==> config.mk <==
export PLATFORM = ihp-sg13g2
export DESIGN_NAME = ad7606_ctrl
export DESIGN_NICKNAME = d
export VERILOG_FILES = /design/src/rtl/ad7606_pkg.sv /design/src/rtl/ad7606_ctrl_sync2.sv /design/src/rtl/ad7606_ctrl.sv
export SDC_FILE = /design/constraint.sdc
export NUM_CORES = 1
export LEC_CHECK = 0
export ABC_CLOCK_PERIOD_IN_PS = 1900
export BUFFER_PORTS_ARGS = -buffer_cell sg13g2_buf_4
export CORE_MARGIN = 25
export CORE_UTILIZATION = 58
export CTS_BUF_LIST = sg13g2_buf_8
export DETAILED_ROUTE_END_ITERATION = 12
export PLACE_DENSITY = 0.84
export SETUP_SLACK_MARGIN = 0.2
export SLEW_MARGIN = 10
export SYNTH_ARGS = -nofsm -noshare
export SYNTH_HDL_FRONTEND = slang
export SYNTH_HIERARCHICAL = 1
export SYNTH_SLANG_ARGS = --single-unit
==> constraint.sdc <==
create_clock -name sys_clk -period 1.9 [get_ports sys_clk]
set_clock_uncertainty 0.05 [all_clocks]
set_input_delay 0.19 -clock sys_clk [delete_from_list [all_inputs] [get_ports sys_clk]]
set_output_delay 0.19 -clock sys_clk [all_outputs]
set_load 0.02 [all_outputs]
==> src/rtl/ad7606_pkg.sv <==
// Shared types and widths for the AD7606 parallel-mode controller.
package ad7606_pkg;

    localparam int DATA_W = 16;
    localparam int CH_W   = 3;

    typedef enum logic [2:0] {
        RST,
        IDLE,
        CONV,
        WAIT_H,
        WAIT_L,
        RD_LO,
        RD_HI,
        DONE
    } state_t;

endpackage

==> src/rtl/ad7606_ctrl_sync2.sv <==
// Two-flop synchroniser used to bring the asynchronous BUSY line into sys_clk.
module sync2 (
    input  logic sys_clk,
    input  logic sys_rst_n,
    input  logic d,
    output logic q
);

    logic meta;

    always_ff @(posedge sys_clk or negedge sys_rst_n) begin
        if (!sys_rst_n) begin
            meta <= 1'b0;
            q    <= 1'b0;
        end else begin
            meta <= d;
            q    <= meta;
        end
    end

endmodule

==> src/rtl/ad7606_ctrl.sv <==
// AD7606 parallel-bus controller: periodic CONVST, BUSY handshake, 8-word read burst.
// Define AD_BUSY_TIMEOUT_EN to add a BUSY-wait timeout that re-resets the ADC.
module ad7606_ctrl
    import ad7606_pkg::*;
#(
    parameter int SMP_DIV   = 3300,
    parameter int RST_CYC   = 4,
    parameter int CONV_CYC  = 2,
    parameter int RD_LO_CYC = 2,
    parameter int RD_HI_CYC = 1,
    parameter int NUM_CH    = 8,
    parameter int CH_SEL    = 0,
    parameter int BUSY_TO   = 330
) (
    input  logic              sys_clk,
    input  logic              sys_rst_n,
    input  logic              ad_busy,
    input  logic [DATA_W-1:0] ad_db,
    output logic [2:0]        ad_os,
    output logic              ad_reset,
    output logic              ad_convst,
    output logic              ad_cs_n,
    output logic              ad_rd_n,
    output logic [DATA_W-1:0] ad_smp_data,
    output logic [CH_W-1:0]   ad_smp_ch,
    output logic              ad_smp_vld,
    output logic              ad_frame_done,
    output logic [DATA_W-1:0] ad_data,
    output logic              ad_ovr
);

    localparam logic [CH_W:0] LAST_CH = (CH_W + 1)'(NUM_CH - 1);
    localparam logic [CH_W:0] SEL_CH  = (CH_W + 1)'(CH_SEL);

    state_t            state;
    state_t            state_nxt;
    logic              busy_s;
    logic              tick;
    logic [15:0]       tick_cnt;
    logic [15:0]       cyc_cnt;
    logic [CH_W:0]     ch_cnt;
    logic              ch_clr;
    logic              ch_inc;
    logic              capture;
    logic              timeout;
    logic [DATA_W-1:0] sel_q;

    assign ad_os = 3'b000;

    sync2 u_busy_sync (
        .sys_clk   (sys_clk),
        .sys_rst_n (sys_rst_n),
        .d         (ad_busy),
        .q         (busy_s)
    );

    // Conversion pacing; parked at zero in RST so the first tick lands SMP_DIV cycles after IDLE entry.
    assign tick = (state != RST) && (tick_cnt == 16'(SMP_DIV - 1));

    always_ff @(posedge sys_clk or negedge sys_rst_n) begin
        if (!sys_rst_n) begin
            tick_cnt <= '0;
        end else if (state == RST || tick) begin
            tick_cnt <= '0;
        end else begin
            tick_cnt <= tick_cnt + 16'd1;
        end
    end

`ifdef AD_BUSY_TIMEOUT_EN
    logic [15:0] to_cnt;

    always_ff @(posedge sys_clk or negedge sys_rst_n) begin
        if (!sys_rst_n) begin
            to_cnt <= '0;
        end else if (state == WAIT_H || state == WAIT_L) begin
            to_cnt <= to_cnt + 16'd1;
        end else begin
            to_cnt <= '0;
        end
    end

    assign timeout = (state == WAIT_H || state == WAIT_L) && (to_cnt == 16'(BUSY_TO - 1));
`else
    assign timeout = 1'b0;
`endif

    always_ff @(posedge sys_clk or negedge sys_rst_n) begin
        if (!sys_rst_n) begin
            state <= RST;
        end else begin
            state <= state_nxt;
        end
    end

    always_comb begin
        state_nxt = state;
        ch_clr    = 1'b0;
        ch_inc    = 1'b0;
        capture   = 1'b0;
        case (state)
            RST:    if (cyc_cnt == 16'(RST_CYC - 1)) state_nxt = IDLE;
            IDLE: begin
                if (tick) begin
                    state_nxt = CONV;
                    ch_clr    = 1'b1;
                end
            end
            CONV:   if (cyc_cnt == 16'(CONV_CYC - 1)) state_nxt = WAIT_H;
            WAIT_H: if (busy_s) state_nxt = WAIT_L;
            WAIT_L: if (!busy_s) state_nxt = RD_LO;
            RD_LO: begin
                if (cyc_cnt == 16'(RD_LO_CYC - 1)) begin
                    capture   = 1'b1;
                    state_nxt = RD_HI;
                end
            end
            RD_HI: begin
                if (cyc_cnt == 16'(RD_HI_CYC - 1)) begin
                    ch_inc    = 1'b1;
                    state_nxt = (ch_cnt == LAST_CH) ? DONE : RD_LO;
                end
            end
            DONE:    state_nxt = IDLE;
            default: state_nxt = RST;
        endcase
        if (timeout) begin
            state_nxt = RST;
        end
    end

    // Dwell counter restarts on every state change, so each timed state sees 0..N-1.
    always_ff @(posedge sys_clk or negedge sys_rst_n) begin
        if (!sys_rst_n) begin
            cyc_cnt <= '0;
        end else if (state_nxt != state) begin
            cyc_cnt <= '0;
        end else begin
            cyc_cnt <= cyc_cnt + 16'd1;
        end
    end

    always_ff @(posedge sys_clk or negedge sys_rst_n) begin
        if (!sys_rst_n) begin
            ch_cnt <= '0;
        end else if (ch_clr) begin
            ch_cnt <= '0;
        end else if (ch_inc) begin
            ch_cnt <= ch_cnt + 1'b1;
        end
    end

    // ADC strobes are registered decodes of the next state so the pins never glitch.
    always_ff @(posedge sys_clk or negedge sys_rst_n) begin
        if (!sys_rst_n) begin
            ad_reset      <= 1'b1;
            ad_convst     <= 1'b1;
            ad_cs_n       <= 1'b1;
            ad_rd_n       <= 1'b1;
            ad_frame_done <= 1'b0;
            ad_smp_vld    <= 1'b0;
            ad_ovr        <= 1'b0;
            ad_smp_data   <= '0;
            ad_smp_ch     <= '0;
            sel_q         <= '0;
            ad_data       <= '0;
        end else begin
            ad_reset      <= (state_nxt == RST);
            ad_convst     <= (state_nxt != CONV);
            ad_cs_n       <= !(state_nxt == RD_LO || state_nxt == RD_HI);
            ad_rd_n       <= (state_nxt != RD_LO);
            ad_frame_done <= (state_nxt == DONE);
            ad_smp_vld    <= capture;
            ad_ovr        <= (tick && state != IDLE) || timeout;
            if (capture) begin
                ad_smp_data <= ad_db;
                ad_smp_ch   <= ch_cnt[CH_W-1:0];
                if (ch_cnt == SEL_CH) begin
                    sel_q <= ad_db;
                end
            end
            if (state_nxt == DONE) begin
                ad_data <= sel_q;
            end
        end
    end

endmodule

# == Word level (Yosys, flattened, before mapping) ==
# Index checks and enable logic that the tools add are counted.
# totals
register_bits,99
latch_bits,0
ram_bits,0
mem_bits_ro,0
inputBits,19
out_inout_bits,45
elab_cells,69
memories,0
# classes
addsub,3
multipliers,0
n_div,0
n_lt_le_gt_ge,0
n_eq_ne,18
shift,0
n_mux,19
n_bitwise,0
n_reduce_logical,12
# ops
op,n
$add 16x1->16 const B,2
$mux 16,2
$pmux 3 s8,1
$eq 3x3->1 const B,7
$mux 3,7
$eq 16x1->1 const B,1
$eq 16x12->1 const B,1
$eq 16x2->1 const B,1
$logic_not 16->1,1
$mux 4,2
$eq 3x2->1 const B,2
$logic_not 3->1,2
$mux 1,6
$add 4x1->4 const B,1
$eq 4x3->1 const B,1
$logic_not 4->1,1
$eq 3x1->1 const B,1
$ne 3x1->1 const B,1
$ne 3x2->1 const B,1
$ne 3x3->1,1
$ne 3x3->1 const B,1
$reduce_bool 3->1,1
$logic_and 1x1->1,2
$logic_or 1x1->1,2
4 further kinds,4

# == Depth between registers and ports, before layout ==
# Gate-level depths: netlist (run 1).
# depth
word_depth,7
ltp_mapped,9

# == By module ==
# The synthesis (run 1) kept the hierarchy.
# modules_own_cells
module,n_inst,cells_per_inst,area_each_um2,seq_area_each_um2
ad7606_ctrl,1,350,7627.7,4751.9
sync2,1,2,98.0,98.0

# == Least setup slack after synthesis (run 1) ==
# Ideal clock, no wire load.
# synth_path
path_type,flip-flop to flip-flop
start,reg cyc_cnt[8]
end,reg ad_data[0]
arrival_time_ns,1.476
required_time_ns,1.728
slack_ns,0.252
stages_incl_launch_ff,9
path_buffers,2
period_less_slack_ns,1.648
path_cell_list,dfrbpq_1 > nor4_1 > nand4_1 > or3_1 > a221oi_1 > nand3b_1 > buf_4 > buf_8 > mux2_1
# synth_via
elab_chain_len,4
word_cells_on_any_way,9
# synth_lines
item,line_no,rtl
start: declaration,ad7606_ctrl.sv:40,logic [15:0] cyc_cnt;
start signal: assignment,ad7606_ctrl.sv:139,cyc_cnt <= cyc_cnt + 16'd1;
"$eq 16x1->1, or another cell as far along","ad7606_ctrl.sv:109, ad7606_ctrl.sv:113",
$mux 3 (on tied branches),-,
$pmux 3 s8 (*),ad7606_ctrl.sv:101,case (state)
$eq 3x3->1 (*),ad7606_ctrl.sv:182,if (state_nxt == DONE) begin
end signal: assignment,ad7606_ctrl.sv:183,ad_data <= sel_q;
end: declaration,ad7606_ctrl.sv:28,"output logic [DATA_W-1:0] ad_data,"
# Mark *: on every way between the ends. The rest lies on a longest branch, timed or not.
# A chain may end at the register's enable or synchronous reset.

# == Worst setup path in the final report (run 1) ==
# layout_path
start,reg cyc_cnt[9]
end,reg ad_data[8]
# Same word-level chain as after synthesis.

==> results of run 1 <==
## path summary, 6_finish.rpt
path | from | end | slack, ns
hold reg to reg | u_busy_sync/meta | u_busy_sync/q | 0.15
setup reg to reg | cyc_cnt[9] | ad_data[8] | 0.25
hold / removal | ad_db[14] | ad_smp_data[14] | 0.11
min in group asynchronous | sys_rst_n | tick_cnt[5] | 0.12
setup / recovery | cyc_cnt[9] | ad_data[8] | 0.25
max in group asynchronous | sys_rst_n | ad_data[1] | 1.14
## per-layer routing
layer	wire, µm	track usage (%)	part of all wire (%)
Metal5	0	0	0
Metal4	258	0.152	2.0
Metal3	5690	10.3	44
Metal2	6980	17.2	54
## power breakdown
group	switching, W	internal, W
combinational	0.0000401	0.0000323
sequential	0.00000608	0.00279
clock	0.000514	0.000673
## per-stage QoR
stage / setup WS, ns / cell area (µm²) / hold slack, ns
floorplan: 0.252 / 7740 / 0.134
global route: 0.168 / 9440 / 0.0838
CTS: 0.214 / 9320 / 0.0930
detailed placement: 0.0283 / 8780 / 0.139
finish: 0.247 / 9440 / 0.106
global placement: 0.0875 / 8780 / 0.140
## worst max-delay path, cell delays in order, from the launching register on
cell and delay (ns):
dfrbpq_2 0.20, nor4_2 0.20, nand4_1 0.15, buf_2 0.13, or3_1 0.16, a221oi_1 0.17
nand3b_1 0.13, buf_8 0.11, buf_1 0.08, mux2_1 0.16
## flip-flops by register name, summed over array words and instances (netlist names), 3 cells and up
signal       flops
ad_data         16
ad_smp_data     16
cyc_cnt         16
sel_q           16
tick_cnt        16
ch_cnt           4
ad_smp_ch        3
state            3
## what timing repair did
action / 4_1_cts / 5_1_grt
setup buffers: 4 / 5
gates resized for setup: 2 / 9
pin swaps: 1 / 3
setup endpoints to repair: 62 / 51
hold buffers: 1 / 0
hold endpoints to repair: 1 / 0
## cell type report
| type | count | share of cell area [%] |
|---|---|---|
| clock buffers | 17 | 4.25 |
| multi-input cells | 223 | 28.6 |
| clock inverters | 13 | 0.750 |
| repair buffers | 104 | 13.8 |
| tie cells | 3 | 0.231 |
| flip-flops and latches | 99 | 51.4 |
| inverters | 16 | 0.923 |
## Yosys cell counts (all sizes together)
cell    count
or4         3
nor2       53
and3        1
nand4       5
buf        13
inv        16
nand2b      3
a221oi      3
nor4       10
nand3      12
xor2       19
a21o        3
or3         1
and4        3
o21ai       3
tielo       1
nand3b      2
dfrbpq     99
nand2      19
a21oi       5
or2         2
and2        6
nor3        3
xnor2      16
mux2       51
## kinds of logic (layout without fill, tap and decap cells)
kind of cell           Yosys count  count (layout)  synth area share [%]
XOR/XNOR                        35              35                  6.58
multiplexers                    51              51                  12.0
buffers and inverters           29             150                  2.68
flip-flops                      99              99                  62.8
AND/OR/NAND/NOR                123             123                  13.9
other                            1               3                0.0939
AO/OA/AOI/OAI                   14              14                  2.00
==> results by group, run 1 <==
Job
  • Max-capacitance violation count: 0

Clocking
  • Reg clk slew, reported paths: 0.03 ns
  • CTS H-Tree Depth: 4
  • TritonCTS clock tree: done
  • CTS Sinks: 99
  • Deepest clock path buffer count: 2
  • CTS Buf Count: 17
  • CTS Root Buffer Type: buf_8
  • Clock latency at the later pin of the worst-skew pair: 0.23 ns

Die
  • Chip height: 165 µm
  • Well Taps: 0
  • Total number of placement rows: 30
  • Horiz. Die Dim: 165 µm
  • Top-level port count: 64
  • Starting utilization of the core area: 59.4%
  • DIE AREA: 0.0274 mm²
  • Placeable core area: 0.0130 mm²

Route
  • Pre-Repair DR Iteration Count: 4
  • Total DRC errors in the routed layout: 0
  • WL per Instance: 27.2 µm
  • Routed Antenna Nets: 0
  • Number of vias per cell: 6.06
  • Total wirelength of the detailed-routed design: 12,900 µm
  • Vias after detailed routing: 2,878
  • DR iter-0 viols: 168

Placement
  • Placed cell count: 435
  • Final weighted congestion in routability-driven placement: 0.511
  • Count of input and output buffers: 60
  • Final HPWL DP: 9950 µm

Layout
  • Core occupancy in the finished layout: 72.6%
  • Growth of design area from synthesis to finish: 22.2%
  • Number of cells in the finished layout apart from fillers: 475
  • Ant diodes: 0
  • Most frequent standard cell in the layout excluding fill and tap cells: dfrbpq_1
  • Proportion of layout cells with a drive suffix above 1: 20.2%
  • Total area of multi-input combinational cells: 0.00270 mm²
  • Register cell area after layout: 0.00486 mm²
  • Commonest cells after routing, fill and taps aside: dfrbpq_1, buf_4, nor2_1
  • Final #Nets: 483
  • Fill cell instance count of the final layout: 503

Power
  • Standby leakage power: 301 nW
  • Power density normalized to cell area: 430 mW/mm²
  • Total power: 0.00406 W
  • Worst VDD drop: 0.0147 V

Logic synthesis
  • Yosys reg bits: 99
  • Sequential element share of the synthesized area: 62.8%
  • Number of warnings printed during yosys synthesis: 4
  • Area leader, netlist: dfrbpq_1
  • Area fraction of the dominant cell type after synthesis: 62.8%
  • Avg Inst Size Synth: 21.9 µm²
  • Netlist cell types: 30
  • Netlist Area Pre-Place: 0.00773 mm²
  • Synthesized netlist cell count: 352
  • Area contributors post-synth: dfrbpq_1, mux2_1, nor2_1

GRT
  • Global-route total usage across every layer: 6.72%
  • Pin count of the biggest net entering global routing: 17
  • Global route total overflow: 0
  • Initial antenna violation count: 0
  • First-pass GRT wire length: 20,200 µm
  • Number of global-route vias before repair: 3,021

STA
  • Pins over their fanout limit: 1
  • Min Tclk post-route: 1.65 ns
  • Worst slew margin: 84.9%
  • Final Max Tran Viols: 0
  • Final setup viols: 0
  • Max Freq: 605 MHz
  • RSZ-0062 raised after global routing: no
  • Actual transition at the worst max-transition pin: 0.378 ns
  • Final worst-path cycle share: 87.0%
  • Total Neg Setup Slack: 0 ns
  • Final Hold Viols: 0

Min path
  • Class of the tightest hold or removal check: in2reg
  • Min-Delay Path Depth: 2

Run status
  • Run status: complete, but fails checks
  • Violated checks: max-fanout violations

Worst setup path
  • CP Capture Type: flop
  • Kind of start point of the critical path: flop
  • Worst Reg2Reg Path Length in Cells: 9
  • Largest driver fanout on the critical path: 4
  • Critical path data arrival time: 1.71 ns
  • Type of the worst setup path: reg2reg
  • WP data required: 1.96 ns
Power figures use the tool's default switching activity.
==> run 2, diff against run 1 <==
--- a/config.mk
+++ b/config.mk
@@ -11,10 +11,10 @@
 export CORE_UTILIZATION = 58
 export CTS_BUF_LIST = sg13g2_buf_8
 export DETAILED_ROUTE_END_ITERATION = 12
-export PLACE_DENSITY = 0.84
+export GPL_ROUTABILITY_DRIVEN = 0
+export PLACE_DENSITY = 0.83
 export SETUP_SLACK_MARGIN = 0.2
 export SLEW_MARGIN = 10
 export SYNTH_ARGS = -nofsm -noshare
 export SYNTH_HDL_FRONTEND = slang
-export SYNTH_HIERARCHICAL = 1
 export SYNTH_SLANG_ARGS = --single-unit
==> run 2 against run 1 <==
The flow still finishes with violations (max-fanout violations). Worst setup slack gained 0.032 ns. Fmax grew 2.0%. Area after synthesis grew 2.9%. Clock-buffer cell count is the same. Via count grew 2.4%.
==> results by group, run 2 <==
Layout
  • Commonest cells after routing, fill and taps aside: dfrbpq_1, buf_4, mux2_1
  • Total area of multi-input combinational cells: 0.00291 mm²
  • Growth of design area from synthesis to finish: 20.5%
  • Final Cell Area: 0.00958 mm²
  • Proportion of layout cells with a drive suffix above 1: 21.0%
  • Final #Nets: 494
  • Most frequent standard cell in the layout excluding fill and tap cells: dfrbpq_1
  • Fill cell instance count of the final layout: 536
  • Ant diodes: 0
  • Register cell area after layout: 0.00486 mm²

Clocking
  • TritonCTS clock tree: done
  • Clock latency at the later pin of the worst-skew pair: 0.23 ns
  • CTS Sinks: 99
  • Deepest clock path buffer count: 2
  • CTS Buf Count: 17
  • CTS H-Tree Depth: 4
  • Reg clk slew, reported paths: 0.03 ns
  • CTS Root Buffer Type: buf_8

GRT
  • Number of global-route vias before repair: 3,115
  • Initial antenna violation count: 0
  • Pin count of the biggest net entering global routing: 17
  • First-pass GRT wire length: 21,100 µm
  • Global-route total usage across every layer: 6.58%
  • Global route total overflow: 0

Route
  • Routed Antenna Nets: 0
  • Total wirelength of the detailed-routed design: 13,100 µm
  • Number of vias per cell: 6.07
  • WL per Instance: 27.0 µm
  • Total DRC errors in the routed layout: 0
  • DR iter-0 viols: 184
  • Pre-Repair DR Iteration Count: 4
  • Vias after detailed routing: 2,948

STA
  • Final setup viols: 0
  • Pins over their fanout limit: 1
  • Final Max Tran Viols: 0
  • Final Hold Viols: 0
  • Final worst-path cycle share: 85.3%
  • RSZ-0062 raised after global routing: yes
  • Worst slew margin: 89.4%
  • Actual transition at the worst max-transition pin: 0.265 ns
  • Max Freq: 617 MHz
  • Total Neg Setup Slack: 0 ns
  • Min Tclk post-route: 1.62 ns

Logic synthesis
  • Yosys reg bits: 99
  • Area leader, netlist: dfrbpq_1
  • Top FF cell, synth: dfrbpq_1
  • Avg Inst Size Synth: 21.8 µm²
  • Area contributors post-synth: dfrbpq_1, mux2_1, nor2_1
  • Number of warnings printed during yosys synthesis: 1
  • Most repeated cell in the gate-level netlist after synthesis: dfrbpq_1
  • Area fraction of the dominant cell type after synthesis: 61.0%
  • Sequential element share of the synthesized area: 61.0%
  • Netlist Area Pre-Place: 0.00795 mm²
  • Netlist cell types: 32
  • Ranking of synthesized cells by instance count: dfrbpq_1, mux2_1, nor2_1, nor3_1
  • Synthesized netlist cell count: 364

Placement
  • Count of input and output buffers: 60
  • Post-Place Cell Area: 0.00896 mm²
  • Final HPWL DP: 10,200 µm

Die
  • Placeable core area: 0.0132 mm²
  • Chip height: 167 µm
  • Horiz. Die Dim: 167 µm
  • Starting utilization of the core area: 60.3%
  • Total number of placement rows: 30
  • DIE AREA: 0.0279 mm²
  • Top-level port count: 64
  • Well Taps: 0

Worst setup path
  • Critical path data arrival time: 1.68 ns
  • Largest driver fanout on the critical path: 5
  • CP Capture Type: flop
  • WP data required: 1.96 ns
  • Critical Path Most Common Cell: buf_1
  • Type of the worst setup path: reg2reg
  • Kind of start point of the critical path: flop
  • Ordered cell list for the critical path: nor4_2 > buf_1 > and4_1 > nand4_1 > mux2_1 > o21ai_1 > buf_1 > nor3_1
  • Category of cells accounting for the largest share of critical-path delay: simple AND/OR/NAND/NOR gates
  • Crit path max-delay cell type: dfrbpq_1
  • Worst Path Buf+Inv: 2
  • Delay contributed by the slowest stage of the critical path: 0.22 ns

Min path
  • Class of the tightest hold or removal check: in2reg

Power
  • Clock network power share: 28.9%
  • Standby leakage power: 299 nW
  • Total power: 0.00404 W
  • Switching power of the nets: 0.000542 W
  • Internal power of the cells: 0.00350 W
  • Worst VDD drop: 0.00654 V
  • Sw Share: 13.4%
  • Power density normalized to cell area: 422 mW/mm²
  • Sequential Power Share: 69.3%
  • Combinational share of power: 1.8%

Run status
  • Violated checks: max-fanout violations
  • Run status: complete, but fails checks

Job
  • Max-capacitance violation count: 0
[run 2: cell types whose count changed in the layout (fill, tap and decap cells not counted), sizes merged, moves of 3 or more]
cell   delta
and3      +6
and4      +3
inv       -4
nor2     -17
nor2b     +4
nor3     +18
[run 2: logic make-up after synthesis]
logic type | Yosys count | share of synthesized area, %
compound gates | 13 | 1.71
xor+xnor | 35 | 6.39
buf+inv | 27 | 2.58
flops | 99 | 61.0
mux | 52 | 11.9
other cells | 1 | 0.0913
simple gates | 137 | 16.3
[run 2: per-stage QoR]
stage               instances  setup WS [ns]  util, %  hold slack [ns]
floorplan                 366          0.366        -            0.134
global placement          447          0.158     68.1            0.134
detailed placement        447         0.0459     68.1            0.138
CTS                       480          0.228     71.9           0.0921
global route              486          0.158     72.7           0.0800
finish                    486          0.279     72.7            0.105
[run 2: worst paths after layout]
kind | from | endpoint | slack [ns] | depth (start not counted)
setup / recovery | cyc_cnt[11] | cyc_cnt[8] | 0.28 | 8
hold / removal | ad_db[14] | sel_q[14] | 0.10 | 2
setup reg to reg | cyc_cnt[11] | cyc_cnt[8] | 0.28 | 8
hold reg to reg | u_busy_sync.meta | u_busy_sync.q | 0.15 | 0
max in group asynchronous | sys_rst_n | ad_smp_data[3] | 1.13 | 3
min in group asynchronous | sys_rst_n | sel_q[8] | 0.13 | 1
[run 2: timing repair]
item / CTS / global route
gates cloned: 0 / 0
hold buffers: 1 / 0
setup endpoints to repair: 30 / 47
pin swaps: 2 / 9
endpoints found under the hold margin: 1 / 0
setup buffers: 2 / 6
gates resized for setup: 2 / 17
[run 2: layer usage]
layer   vias to the layer above  GRT usage (%)  wire length, µm
Metal5                        -              0                0
Metal1                     1563              -                -
Metal4                        0              0              258
Metal2                     1336           16.3             6830
Metal3                       49           10.6             6050
[run 2: area by class of cell]
class                      instances  area share (%)
tie                                3           0.227
sequential                        99            50.7
multi-input combinational        237            30.4
inverter                          12           0.682
clock buffer                      17            4.19
timing repair buffer             105            13.1
clock inverter                    13           0.739
[run 2: power by group through the flow]
| stage | sequential (W) | clock [W] | combinational, W |
|---|---|---|---|
| 3_3_place_gp | 0.00283 | 0 | 0.0000698 |
| 2_1_floorplan | 0.00283 | 0 | 0.0000133 |
| 5_1_grt | 0.00280 | 0.00128 | 0.0000799 |
| 3_5_place_dp | 0.00283 | 0 | 0.0000716 |
| 6_report | 0.00280 | 0.00117 | 0.0000722 |
| 4_1_cts | 0.00280 | 0.00119 | 0.0000732 |
==> run 3, diff against run 2 <==
--- a/config.mk
+++ b/config.mk
@@ -5,6 +5,7 @@
 export SDC_FILE = /design/constraint.sdc
 export NUM_CORES = 1
 export LEC_CHECK = 0
+export ABC_AREA = 1
 export ABC_CLOCK_PERIOD_IN_PS = 1900
 export BUFFER_PORTS_ARGS = -buffer_cell sg13g2_buf_4
 export CORE_MARGIN = 25
==> run 3 against run 2 <==
The flow still finishes with violations (max-fanout violations). Non-clock buffer count up 13. Critical path depth up 4. Utilization about the same. Clock-buffer cell count unchanged. Highest routed layer is now Metal5. Global-route usage up 0.40 points. Worst setup slack better by 0.027 ns. Sequential cell count unchanged. Register-to-register slack better by 0.03 ns. Hold slack worse by 0.0022 ns. Final area about the same. First-iteration DRC count up 30%. Sequential power down 4%.
==> results by group, run 3 <==
Die
  • Top-level port count: 64
  • DIE AREA: 0.0278 mm²
  • Starting utilization of the core area: 59.9%
  • Well Taps: 0
  • Chip height: 167 µm
  • Total number of placement rows: 30
  • Placeable core area: 0.0132 mm²
  • Horiz. Die Dim: 167 µm

STA
  • Actual transition at the worst max-transition pin: 0.227 ns
  • Max Freq: 627 MHz
  • Min Tclk post-route: 1.59 ns
  • Final-layout worst hold slack: 0.103 ns
  • Final worst-path cycle share: 83.9%
  • Final setup viols: 0
  • Total Neg Setup Slack: 0 ns
  • RSZ-0062 raised after global routing: no
  • Pins over their fanout limit: 1
  • Worst slew margin: 91.0%
  • Final Hold Viols: 0
  • Final Max Tran Viols: 0

Worst setup path
  • Delay contributed by the slowest stage of the critical path: 0.21 ns
  • Critical path data arrival time: 1.64 ns
  • Type of the worst setup path: reg2reg
  • Kind of start point of the critical path: flop
  • Endpoint of the worst register-to-register path: tick_cnt[13]
  • Startpoint of the worst register-to-register path: tick_cnt[0]
  • R2R setup slack: 0.31 ns
  • Largest driver fanout on the critical path: 4
  • WP data required: 1.94 ns
  • Worst Reg2Reg Path Length in Cells: 12
  • Crit path max-delay cell type: dfrbpq_1
  • Ordered cell list for the critical path: nand2_2 > nor2_2 > nand2_1 > nor2_2 > nand3_1 > nor3_2 > nand2_2 > nor2b_2 > nand2_1 > nor2_1 > nor2_1 > nor3_1
  • CP Capture Type: flop

Clocking
  • CTS H-Tree Depth: 4
  • CTS Root Buffer Type: buf_8
  • CTS Buf Count: 17
  • Reg clk slew, reported paths: 0.03 ns
  • Clock latency at the later pin of the worst-skew pair: 0.23 ns
  • CTS Sinks: 99
  • TritonCTS clock tree: done
  • Deepest clock path buffer count: 2

Route
  • Wire length on Metal4: 294 µm
  • Total wirelength of the detailed-routed design: 14,200 µm
  • Routed length on Metal3: 6080 µm
  • DR iter-0 viols: 239
  • Number of vias per cell: 5.72
  • Total DRC errors in the routed layout: 0
  • Vias after detailed routing: 3,436
  • Routed length on Metal2: 7830 µm
  • Pre-Repair DR Iteration Count: 4
  • Routed Antenna Nets: 0
  • Uppermost layer routed: Metal5
  • WL per Instance: 23.6 µm

Logic synthesis
  • Most repeated cell in the gate-level netlist after synthesis: dfrbpq_1
  • Share of synthesized area spent on multiplexers: 0.460%
  • Synthesized netlist cell count: 468
  • Yosys reg bits: 99
  • Main combinational cell family by area after synthesis: simple AND/OR/NAND/NOR gates
  • Netlist Area Pre-Place: 0.00790 mm²
  • Area leader, netlist: dfrbpq_1
  • Sequential element share of the synthesized area: 61.4%
  • Share of synthesized cell area in and, or, nand and nor gates: 23.6%
  • Area fraction of the dominant cell type after synthesis: 61.4%
  • Area contributors post-synth: dfrbpq_1, nor2_1, nand2_1
  • Synthesized-area fraction occupied by xor and xnor cells: 0%
  • Top FF cell, synth: dfrbpq_1
  • Avg Inst Size Synth: 16.9 µm²
  • Netlist cell types: 28
  • Complex-gate fraction of the synthesized area: 6.82%
  • Number of warnings printed during yosys synthesis: 1
  • Ranking of synthesized cells by instance count: dfrbpq_1, inv_1, nor2_1, nand2_1, o21ai_1

Layout
  • Final #Nets: 609
  • Growth of design area from synthesis to finish: 21.3%
  • Commonest cells after routing, fill and taps aside: dfrbpq_1, inv_1, nor2_1
  • Core occupancy in the finished layout: 72.7%
  • Most frequent standard cell in the layout excluding fill and tap cells: dfrbpq_1
  • Fill cell instance count of the final layout: 556
  • Proportion of layout cells with a drive suffix above 1: 21.0%
  • Ant diodes: 0

Min path
  • Min-Delay Path Depth: 3
  • Worst hold path startpoint: ad_db[6]
  • Class of the tightest hold or removal check: in2reg
  • Endpoint with the worst hold slack: ad_smp_data[6]

GRT
  • Global-route total usage across every layer: 6.99%
  • Pin count of the biggest net entering global routing: 17
  • Number of global-route vias before repair: 3,520
  • Global route total overflow: 0
  • First-pass GRT wire length: 22,700 µm
  • Initial antenna violation count: 0

Placement
  • Final HPWL DP: 10,900 µm
  • Count of input and output buffers: 60

Power
  • Power density normalized to cell area: 410 mW/mm²
  • Standby leakage power: 294 nW
  • Worst VDD drop: 0.00495 V

Run status
  • Violated checks: max-fanout violations
  • Run status: complete, but fails checks

Job
  • Max-capacitance violation count: 0
run 3: cell count changes after synthesis, moves of 18 or more:
cell     before  now
nand2_1      18   57
nor2_1       36   70
mux2_1       52    2
xnor2_1      18    0
o21ai_1       4   36
inv_1        12   71
run 3: worst max-delay path: cells and delay by family (launching register included):
family / cells / cell delay [ns]
simple gates: 12 / 1.21
flops: 1 / 0.21
run 3: logic make-up (layout without fill, tap and decap cells):
family | count (synthesis) | count (layout)
AO/OA/AOI/OAI | 59 | 59
other | 1 | 3
buffers and inverters | 90 | 221
flip-flops | 99 | 99
multiplexers | 2 | 2
AND/OR/NAND/NOR | 217 | 217
run 3: stage by stage:
| step | cells | setup slack (ns) | power, W | cell area, µm² |
|---|---|---|---|---|
| floorplan | 470 | 0.539 | 0.00273 | 7910 |
| global placement | 552 | 0.332 | 0.00278 | 8880 |
| detailed placement | 552 | 0.246 | 0.00278 | 8880 |
| CTS | 583 | 0.221 | 0.00395 | 9370 |
| global route | 601 | 0.173 | 0.00404 | 9580 |
| finish | 601 | 0.306 | 0.00393 | 9580 |
run 3: where the power goes:
group	total, W	switching (W)	internal [W]
Clock	0.00117	0.000497	0.000672
Sequential	0.00269	0.000000411	0.00269
Combinational	0.0000680	0.0000423	0.0000257
run 3: routing by layer:
metal / vias to the layer above / track usage [%]
Metal1: 1816 / -
Metal4: 2 / 0.0159
Metal2: 1548 / 18.0
Metal3: 70 / 10.7
Metal5: - / 0
run 3: layout make-up:
cell class | count | area, µm² | area share [%]
tie | 3 | 21.8 | 0.227
inverter | 73 | 406 | 4.24
clock buffer | 17 | 401 | 4.19
multi-input combinational | 278 | 2470 | 25.8
timing repair buffer | 118 | 1350 | 14.1
sequential | 99 | 4850 | 50.7
clock inverter | 13 | 70.8 | 0.739
run 3: what timing repair did:
action | in CTS | in global routing
setup endpoints to repair | 0 | 44
hold endpoints to repair | 1 | 0
hold buffers | 1 | 0
setup buffers | 0 | 18
gates resized for setup | 0 | 20
run 3: worst max path at each step:
| stage | endpoint | start | slack [ns] |
|---|---|---|---|
| after CTS | ad_data[12] | cyc_cnt[14] | 0.22 |
| final | tick_cnt[13] | tick_cnt[0] | 0.31 |
| after detailed placement | cyc_cnt[2] | cyc_cnt[14] | 0.25 |
| after global placement | ad_data[11] | cyc_cnt[11] | 0.33 |
| after global routing | ad_data[4] | cyc_cnt[2] | 0.17 |
| after floorplan | cyc_cnt[15] | cyc_cnt[0] | 0.54 |
